[config.mk]
export PLATFORM = ihp-sg13g2
export DESIGN_NAME = memoria_rgb
export DESIGN_NICKNAME = d
export VERILOG_FILES = /design/src/rtl/memoria_rgb.sv
export SDC_FILE = /design/constraint.sdc
export NUM_CORES = 1
export LEC_CHECK = 0
export ABC_CLOCK_PERIOD_IN_PS = 5250
export BUFFER_PORTS_ARGS = -buffer_cell sg13g2_buf_2
export CAP_MARGIN = 20
export CORE_ASPECT_RATIO = 1.1
export CORE_MARGIN = 22
export CORE_UTILIZATION = 35
export DETAILED_ROUTE_END_ITERATION = 12
export GPL_TIMING_DRIVEN = 0
export PLACE_DENSITY_LB_ADDON = 0.3
export SLEW_MARGIN = 20
export SYNTH_ARGS = -nofsm -noshare
export SYNTH_HDL_FRONTEND = slang
export SYNTH_SLANG_ARGS = --single-unit
[constraint.sdc]
create_clock -name clk -period 5.25 [get_ports clk]
set_input_delay 0.2625 -clock clk [delete_from_list [all_inputs] [get_ports clk]]
set_output_delay 0.2625 -clock clk [all_outputs]
set_load 0.01 [all_outputs]
[src/rtl/memoria_rgb.sv]
// Keypad-entry memory for one RGB triple: 3-digit entry, confirm stores R then G then B.
// Latency: a key event sampled at edge N is visible after edge N; no backpressure (one event per strobe edge).
module memoria_rgb #(
  parameter int MAX_VAL = 255
) (
  input  logic       clk,
  input  logic       reset,
  input  logic [4:0] digito,
  input  logic       cambio_digito,
  output logic [4:0] u,
  output logic [4:0] d,
  output logic [4:0] c,
  output logic       RGB_full,
  output logic [7:0] r_val,
  output logic [7:0] g_val,
  output logic [7:0] b_val
);

  typedef enum logic [1:0] {
    SLOT_R,
    SLOT_G,
    SLOT_B,
    FULL
  } slot_t;

  localparam logic [4:0] KEY_CONF    = 5'h0A;
  localparam logic [4:0] KEY_CLR     = 5'h0B;
  localparam logic [4:0] KEY_RESTART = 5'h0C;
  localparam logic [9:0] MAX10       = 10'(MAX_VAL);
  localparam logic [7:0] MAX8        = 8'(MAX_VAL);

  slot_t      slot_q, slot_d;
  logic       cambio_prev;
  logic       evento;
  logic [4:0] u_d, d_d, c_d;
  logic [7:0] r_d, g_d, b_d;
  logic [9:0] valor;
  logic [7:0] valor_sat;

  assign evento   = cambio_digito & ~cambio_prev;
  assign RGB_full = (slot_q == FULL);

  // Worst case 9*100 + 9*10 + 9 = 999 still fits in 10 bits.
  assign valor     = ({5'd0, c} * 10'd100) + ({5'd0, d} * 10'd10) + {5'd0, u};
  assign valor_sat = (valor > MAX10) ? MAX8 : valor[7:0];

  always_comb begin
    slot_d = slot_q;
    u_d    = u;
    d_d    = d;
    c_d    = c;
    r_d    = r_val;
    g_d    = g_val;
    b_d    = b_val;
    if (evento) begin
      if (digito == KEY_RESTART) begin
        slot_d = SLOT_R;
        u_d    = 5'd0;
        d_d    = 5'd0;
        c_d    = 5'd0;
        r_d    = 8'd0;
        g_d    = 8'd0;
        b_d    = 8'd0;
      end else if (slot_q != FULL) begin
        if (digito <= 5'd9) begin
          c_d = d;
          d_d = u;
          u_d = digito;
        end else if (digito == KEY_CONF) begin
          u_d = 5'd0;
          d_d = 5'd0;
          c_d = 5'd0;
          case (slot_q)
            SLOT_R: begin
              r_d    = valor_sat;
              slot_d = SLOT_G;
            end
            SLOT_G: begin
              g_d    = valor_sat;
              slot_d = SLOT_B;
            end
            SLOT_B: begin
              b_d    = valor_sat;
              slot_d = FULL;
            end
            default: slot_d = FULL;
          endcase
        end else if (digito == KEY_CLR) begin
          u_d = 5'd0;
          d_d = 5'd0;
          c_d = 5'd0;
        end
      end
    end
  end

  // Restart keeps tracking the strobe so a held restart key does not re-trigger.
  always_ff @(posedge clk) begin
    if (reset) begin
      cambio_prev <= 1'b0;
      slot_q      <= SLOT_R;
      u           <= 5'd0;
      d           <= 5'd0;
      c           <= 5'd0;
      r_val       <= 8'd0;
      g_val       <= 8'd0;
      b_val       <= 8'd0;
    end else begin
      cambio_prev <= cambio_digito;
      slot_q      <= slot_d;
      u           <= u_d;
      d           <= d_d;
      c           <= c_d;
      r_val       <= r_d;
      g_val       <= g_d;
      b_val       <= b_d;
    end
  end

endmodule

==> key figures, run 1 <==
Floorplan
  – Core Box Area: 12000 um^2
  – Die height: about 160 um
  – # IOs: between 40 and 50
  – TAP cells: 0
  – Floorplan die width: 151 um
  – # rows: 30
  – Die ar.: roughly 24000 um^2
  – Initial Utilization: 36.4%

Clock network
  – Setup fix buffers added after clock tree synthesis: 0
  – Root buf cell: sg13g2_buf_4
  – Clock tree from TritonCTS: done
  – Resize count post-CTS: 0
  – Clk Latency, worst-skew pair: approximately 0.23 ns
  – Max clock buf depth: 2
  – H-tree level count: 3
  – Number of buffers created by CTS: 9
  – Clock Sinks: 39
  – Hold bufs inserted after CTS: 0
  – Clock slew at reported path FFs: about 0.040 ns

Detailed routing
  – Total number of vias: ~2200
  – Number of iterations in the first detailed-routing pass: 4
  – Final routed DRC violation total: 0
  – Post-detailed-routing wire length: a little over 9000 um
  – Post-route antenna net violation count: 0
  – Metal3 wirelength from detailed routing: around 3700 um
  – Routed length per placed instance: 23.6 um
  – Metal4 Routed Length: about 180 um
  – Drt initial violations: 113
  – Number of vias per cell after detailed routing: 5.66
  – Metal2 Routed Length: around 5400 um

Synthesis
  – Sequential fraction of the synthesis area: 43.7%
  – Netlist cell types: 28
  – Mean area per synthesized cell: between 15 and 20 um^2
  – Number of instances in the synthesized netlist: 290
  – Synthesized cell area: 4370 um^2
  – Total of warnings raised by yosys: 1
  – Number of synthesized register bits: 39

Worst setup path
  – Reg2Reg Launch Point: d[1]
  – Critical path fanouts, max: 8
  – Required arrival time at the worst endpoint: roughly 5.4 ns
  – Kind of end point of the critical path: flip-flop
  – Critical path type: reg -> reg
  – Worst r2r dst: g_val[6]
  – Register-to-Register Path Depth: 11
  – Start point of the critical path: d[1]
  – Crit path DAT: between 2 and 2.5 ns
  – Setup slack of the worst register-to-register path: about 3 ns
  – Kind of launch point of the worst setup path: flip-flop

Power and ir drop
  – Internal power component: between 400 and 500 uW
  – Power density normalized to cell area: 106 nW/um^2
  – Switching part of the total: about 15%
  – Combinational share of power: under 10%
  – Max rail drop VDD: between 1.5 and 2 mV
  – Proportion of power drawn by the clock network: 23.6%
  – NetSw: 84.4 uW
  – Static power due to leakage: 0.438 uW
  – Proportion of power drawn by flip-flops and latches: between 70% and 80%

Finish
  – Total number of nets in the final design: just over 400
  – Post-layout instance area: 5280 um^2
  – Filler cells: around 770
  – Fraction of final layout cells with drive strength greater than 1: 13.7%
  – Final core utilization: between 40% and 50%
  – Antenna Diode Count: 0
  – Relative area change from synthesis to final layout: 20.7%
  – Non-filler cells in the finished layout: slightly below 400

Run status
  – Result of the run: finished clean

Place
  – Placed Cells: approximately 390
  – Worst slack at placement: about 3.0 ns
  – Routability Congestion: 0.504
  – Number of buffers inserted by port buffering: 43
  – Dpl hpwl: approximately 7300 um
  – Placed inst area: around 5100 um^2

Timing
  – Final setup slack of the worst path: 2.94 ns
  – Crit path time final: around 2.3 ns
  – Max-fanout violation count: 0
  – Number of slew-limit violations in the final report: 0
  – Final hold vios: 0
  – Final setup skew: between 0.003 and 0.004 ns
  – Transition time of the tightest slew-check pin: 0.841 ns
  – Relative slew slack: about two thirds
  – Setup total negative slack: 0 ns
  – Maximum frequency from static timing analysis: around 430 MHz
  – Final clock period utilization by the worst path: about 44%
  – Final setup violating endpoints: 0
  – Unrepaired setup endpoints after global routing: no

Hold path
  – Start point of the worst min-delay path: cambio_digito
  – Kind of path behind the tightest hold check: in -> reg
  – Worst hold endpoint: cambio_prev
  – Hold Path Depth: 2

Global routing
  – Pin count of the biggest net entering global routing: 9
  – Antenna violations before repair: 0
  – Global-route wire length before repair: approximately 15000 um
  – Overflow after GRT: 0
  – Global-route total usage across every layer: roughly 5.5%
  – Number of global-route vias before repair: between 2000 and 2500

Job
  – Max cap viols: 0
## power groups by stage
stage	Clock, uW	Combinational [uW]	Sequential, uW
2_1_floorplan	0	13.4	409
5_1_grt	148	24.9	404
4_1_cts	136	21.5	404
3_5_place_dp	0	21.4	409
3_3_place_gp	0	20.0	409
6_report	132	21.9	404
## kinds of logic after synthesis
logic type,Yosys count,synth area share (%)
simple gates,119,23.6
compound gates,79,20.0
flops,39,43.7
buf+inv,26,3.86
xor+xnor,23,7.63
mux,2,0.871
other cells,2,0.332
## cell usage after synthesis (all sizes together)
library cell / n / area [um^2]
xnor2: 18 / 261
nand4: 2 / 21.8
nand3: 3 / 27.2
nor2b: 4 / 36.3
tiehi: 1 / 7.26
and3: 1 / 12.7
tielo: 1 / 7.26
buf: 15 / 109
inv: 11 / 59.9
or2: 5 / 45.4
o21ai: 22 / 200
nor2: 29 / 210
nand3b: 2 / 25.4
a22oi: 14 / 152
xor2: 5 / 72.6
or3: 1 / 12.7
mux2: 2 / 38.1
a21o: 26 / 330
nor4: 7 / 87.1
and2: 27 / 245
nor3: 5 / 45.4
nand2: 19 / 138
a221oi: 7 / 102
a21oi: 10 / 90.7
dfrbpq: 39 / 1910
nand2b: 14 / 127
## critical path, stage by stage (launching register included)
cell and delay, ns:
sg13g2_dfrbpq_1 0.25, sg13g2_buf_1 0.13, sg13g2_buf_1 0.19, sg13g2_nand2_1 0.11
sg13g2_or2_1 0.14, sg13g2_a21oi_1 0.26, sg13g2_and3_1 0.20, sg13g2_o21ai_1 0.06
sg13g2_a221oi_1 0.21, sg13g2_mux2_2 0.27, sg13g2_nand3b_1 0.21, sg13g2_a21o_1 0.16
## cells in the final DEF, fill, tap and decap left out
| master | n |
|---|---|
| sg13g2_a21o_1 | 26 |
| sg13g2_a21oi_1 | 10 |
| sg13g2_a221oi_1 | 7 |
| sg13g2_a22oi_1 | 14 |
| sg13g2_and2_1 | 27 |
| sg13g2_and3_1 | 1 |
| sg13g2_buf_1 | 27 |
| sg13g2_buf_2 | 43 |
| sg13g2_buf_4 | 9 |
| sg13g2_dfrbpq_1 | 39 |
| sg13g2_inv_1 | 12 |
| sg13g2_mux2_1 | 1 |
| sg13g2_mux2_2 | 1 |
| sg13g2_nand2_1 | 19 |
| sg13g2_nand2b_1 | 14 |
| sg13g2_nand3_1 | 3 |
| sg13g2_nand3b_1 | 2 |
| sg13g2_nand4_1 | 2 |
| sg13g2_nor2_1 | 29 |
| sg13g2_nor2b_1 | 4 |
| sg13g2_nor3_1 | 5 |
| sg13g2_nor4_1 | 6 |
| sg13g2_nor4_2 | 1 |
| sg13g2_o21ai_1 | 22 |
| sg13g2_or2_1 | 5 |
| sg13g2_or3_1 | 1 |
| sg13g2_tiehi | 39 |
| sg13g2_tielo | 3 |
| sg13g2_xnor2_1 | 18 |
| sg13g2_xor2_1 | 5 |
## layer usage
metal	global-route usage [%]	vias up	part of all wire, %
Metal3	7.86	41	40
Metal5	0	-	0
Metal1	-	1195	-
Metal2	14.9	1000	58
Metal4	0	0	2.0
## worst max-delay path by stage
stage | to | slack, ns | cells past startpoint
6_report | g_val[6] | 2.94 | 11
5_1_grt | g_val[6] | 2.80 | 11
4_1_cts | g_val[6] | 2.95 | 11
3_5_place_dp | g_val[6] | 2.97 | 11
3_3_place_gp | g_val[6] | 3.06 | 10
2_1_floorplan | g_val[6] | 3.42 | 10
## metrics by stage
step	power (uW)	hold slack [ns]
3_3_place_gp	429	0.273
2_1_floorplan	422	0.287
6_report	558	0.198
3_5_place_dp	431	0.277
5_1_grt	576	0.175
4_1_cts	562	0.188
## state kept, by name, summed over array words and instances (netlist names)
name         count
b_val            8
c                4
cambio_prev      1
d                4
g_val            8
r_val            8
slot_q           2
u                4
## layout make-up
type / instances / area [um^2] / share of cell area [%]
clock inverters: 1 / 5.44 / 0.103
tie cells: 42 / 305 / 5.78
flip-flops and latches: 39 / 1910 / 36.2
clock buffers: 9 / 131 / 2.48
repair buffers: 55 / 477 / 9.04
multi-input cells: 223 / 2280 / 43.2
plain buffers: 15 / 109 / 2.06
inverters: 11 / 59.9 / 1.13
Power figures use the tool's default switching activity.
==> run 2: changes to the inputs <==
--- a/config.mk
+++ b/config.mk
@@ -5,7 +5,7 @@
 export SDC_FILE = /design/constraint.sdc
 export NUM_CORES = 1
 export LEC_CHECK = 0
-export ABC_CLOCK_PERIOD_IN_PS = 5250
+export ABC_CLOCK_PERIOD_IN_PS = 2000
 export BUFFER_PORTS_ARGS = -buffer_cell sg13g2_buf_2
 export CAP_MARGIN = 20
 export CORE_ASPECT_RATIO = 1.1
==> constraint.sdc (replaced) <==
create_clock -name clk -period 2 [get_ports clk]
set_input_delay 0.1 -clock clk [delete_from_list [all_inputs] [get_ports clk]]
set_output_delay 0.1 -clock clk [all_outputs]
set_load 0.01 [all_outputs]
==> run 2 against run 1 <==
Via count up 6.1%. Critical path depth unchanged. Cell count rose by 6.3%. Design area up 6.2%. Highest routed layer is now Metal5. Utilization increased by 2.7 points. Largest cell class unchanged. Flip-flop and latch count stayed put. Combinational power rose to 2.7 times the previous value. Wire length grew 4.7%. Clock skew grew 0.0031 ns. Critical endpoint is now b_val[6].
==> key figures, run 2 (same netlist as run 1, synthesis figures left out) <==
Power and ir drop
  – Total chip power: 1470 uW (+160%)
  – Power density normalized to cell area: 262 nW/um^2 (+150%)
  – Max rail drop VDD: 3.94 mV (+150%)
  – Static power due to leakage: 0.424 uW (-3.2%)

Detailed routing
  – Post-route antenna net violation count: 0 (unchanged)
  – Routed length per placed instance: 23.2 um (-1.6%)
  – Post-detailed-routing wire length: 9740 um (+4.7%)
  – Drt initial violations: 142 (+26%)
  – Total number of vias: 2372 (+6.1%)
  – Number of vias per cell after detailed routing: 5.65 (-0.23%)
  – Final routed DRC violation total: 0 (unchanged)
  – Number of iterations in the first detailed-routing pass: 4 (unchanged)

Floorplan
  – # rows: 30 (unchanged)
  – Die height: 161 um (unchanged)
  – Die ar.: 24300 um^2 (unchanged)
  – Initial Utilization: 36.4% (unchanged)
  – TAP cells: 0 (unchanged)
  – # IOs: 48 (unchanged)
  – Floorplan die width: 151 um (unchanged)
  – Core Box Area: 12000 um^2 (unchanged)

Clock network
  – Clock tree from TritonCTS: done
  – Clock Sinks: 39 (unchanged)
  – Clock slew at reported path FFs: 0.04 ns (about the same)
  – Hold bufs inserted after CTS: 0 (unchanged)
  – Clk Latency, worst-skew pair: 0.23 ns (about the same)
  – H-tree level count: 3 (unchanged)
  – Number of buffers created by CTS: 9 (unchanged)
  – Root buf cell: sg13g2_buf_4
  – Max clock buf depth: 2 (unchanged)

Place
  – Worst slack at placement: -0.284 ns (-3.25 ns)
  – Placed Cells: 385 (unchanged)
  – Number of buffers inserted by port buffering: 43 (unchanged)
  – Routability Congestion: 0.504 (unchanged)
  – Dpl hpwl: 7330 um (unchanged)

Worst setup path
  – Critical path fanouts, max: 8 (unchanged)
  – Critical path type: reg -> reg
  – Required arrival time at the worst endpoint: 2.11 ns (-3.26 ns)
  – Crit path DAT: 2.03 ns (-0.39 ns)
  – Kind of launch point of the worst setup path: flip-flop
  – Kind of end point of the critical path: flip-flop

Timing
  – Transition time of the tightest slew-check pin: 0.914 ns (+0.0725 ns)
  – Worst hold-check slack: 0.0353 ns (-0.162 ns)
  – Final setup skew: 0.00651 ns (+0.00306 ns)
  – Final setup slack of the worst path: 0.0793 ns (-2.86 ns)
  – Number of slew-limit violations in the final report: 0 (unchanged)
  – Maximum frequency from static timing analysis: 521 MHz (+20%)
  – Crit path time final: 1.92 ns (-0.386 ns)
  – Final clock period utilization by the worst path: 96.0% (+52 points)
  – Final hold vios: 0 (unchanged)
  – Unrepaired setup endpoints after global routing: yes
  – Relative slew slack: 63.6% (-2.9 points)
  – Final setup violating endpoints: 0 (unchanged)
  – Max-fanout violation count: 0 (unchanged)

Hold path
  – Kind of path behind the tightest hold check: in -> reg

Finish
  – Relative area change from synthesis to final layout: 28.1%
  – Fraction of final layout cells with drive strength greater than 1: 18.6% (+4.9 points)
  – Most frequent cells in the layout: 48 x sg13g2_buf_2, 39 x sg13g2_buf_1, 39 x sg13g2_tiehi
  – Most common cell after layout, fill and taps aside: sg13g2_buf_2
  – Total number of nets in the final design: 429 (+6.2%)
  – Non-filler cells in the finished layout: 420 (+6.3%)
  – Antenna Diode Count: 0 (unchanged)
  – Filler cells: 749 (-2.5%)
  – Largest registers in the final layout: b_val x8, g_val x8, r_val x8

Global routing
  – Global-route total usage across every layer: 5.60% (+0.11 points)
  – Antenna violations before repair: 0 (unchanged)
  – Overflow after GRT: 0 (unchanged)
  – Pin count of the biggest net entering global routing: 9 (unchanged)
  – Number of global-route vias before repair: 2306 (+1.5%)
  – Global-route wire length before repair: 14900 um (+2.1%)

Run status
  – Result of the run: finished clean

Job
  – Max cap viols: 0 (unchanged)
## run 2: cell types whose count changed in the layout (fill, tap and decap cells not counted), moves of 3 or more
cell / delta
sg13g2_buf_4: +5
sg13g2_dfrbpq_2: +4
sg13g2_dfrbpq_1: -4
sg13g2_buf_1: +12
sg13g2_buf_8: +3
sg13g2_buf_2: +5
## run 2: repair_timing
action | 4_1_cts | 5_1_grt
pin swaps | 8 | 9
setup endpoints to repair | 24 | 24
setup buffers | 14 | 12
hold endpoints to repair | 0 | 0
gates resized for setup | 11 | 17
## run 2: metal layers
layer | wire length (um) | global-route usage (%)
Metal2 | 5660 | 15.2
Metal5 | 12 | 0
Metal3 | 3800 | 7.96
Metal4 | 267 | 0
## run 2: final timing paths
path	startpoint	endpoint	slack, ns	depth (start not counted)
worst max-delay path	d[1]	b_val[6]	0.08	11
worst min-delay path	cambio_digito	cambio_prev	0.04	2
worst max register to register	d[1]	b_val[6]	0.08	11
worst min register to register	b_val[0]	b_val[0]	0.28	2
## run 2: power breakdown
group	switching, uW	total, uW	internal [uW]
logic	41.1	59.6	18.5
registers	3.10	1060	1060
clock network	181	348	166
total	225	1470	1240
## run 2: worst max-delay path: stages, from the launching register on
cell and delay (ns):
sg13g2_dfrbpq_2 0.22, sg13g2_xor2_1 0.12, sg13g2_xnor2_1 0.16, sg13g2_xnor2_1 0.13
sg13g2_buf_2 0.11, sg13g2_nor4_2 0.17, sg13g2_nor4_2 0.08, sg13g2_a221oi_1 0.20
sg13g2_mux2_2 0.27, sg13g2_nand3b_1 0.12, sg13g2_buf_4 0.10, sg13g2_a21o_1 0.10
## run 2: metrics by stage
stage / area (um^2) / util (%) / TNS (ns)
after floorplan: 4660 / - / 0
after global placement: 5050 / 42.0 / -2.73
after detailed placement: 5140 / 42.7 / -5.02
after CTS: 5440 / 45.2 / 0
after global routing: 5600 / 46.6 / -0.0810
final: 5600 / 46.6 / 0
## run 2: layout make-up
class / count / area [um^2] / share of cell area, %
Tie cell: 42 / 305 / 5.44
Sequential cell: 39 / 1920 / 34.2
Multi-Input combinational cell: 223 / 2320 / 41.4
Buffer: 14 / 129 / 2.30
Clock buffer: 9 / 131 / 2.33
Inverter: 11 / 65.3 / 1.17
Clock inverter: 1 / 5.44 / 0.0972
Timing Repair Buffer: 81 / 733 / 13.1
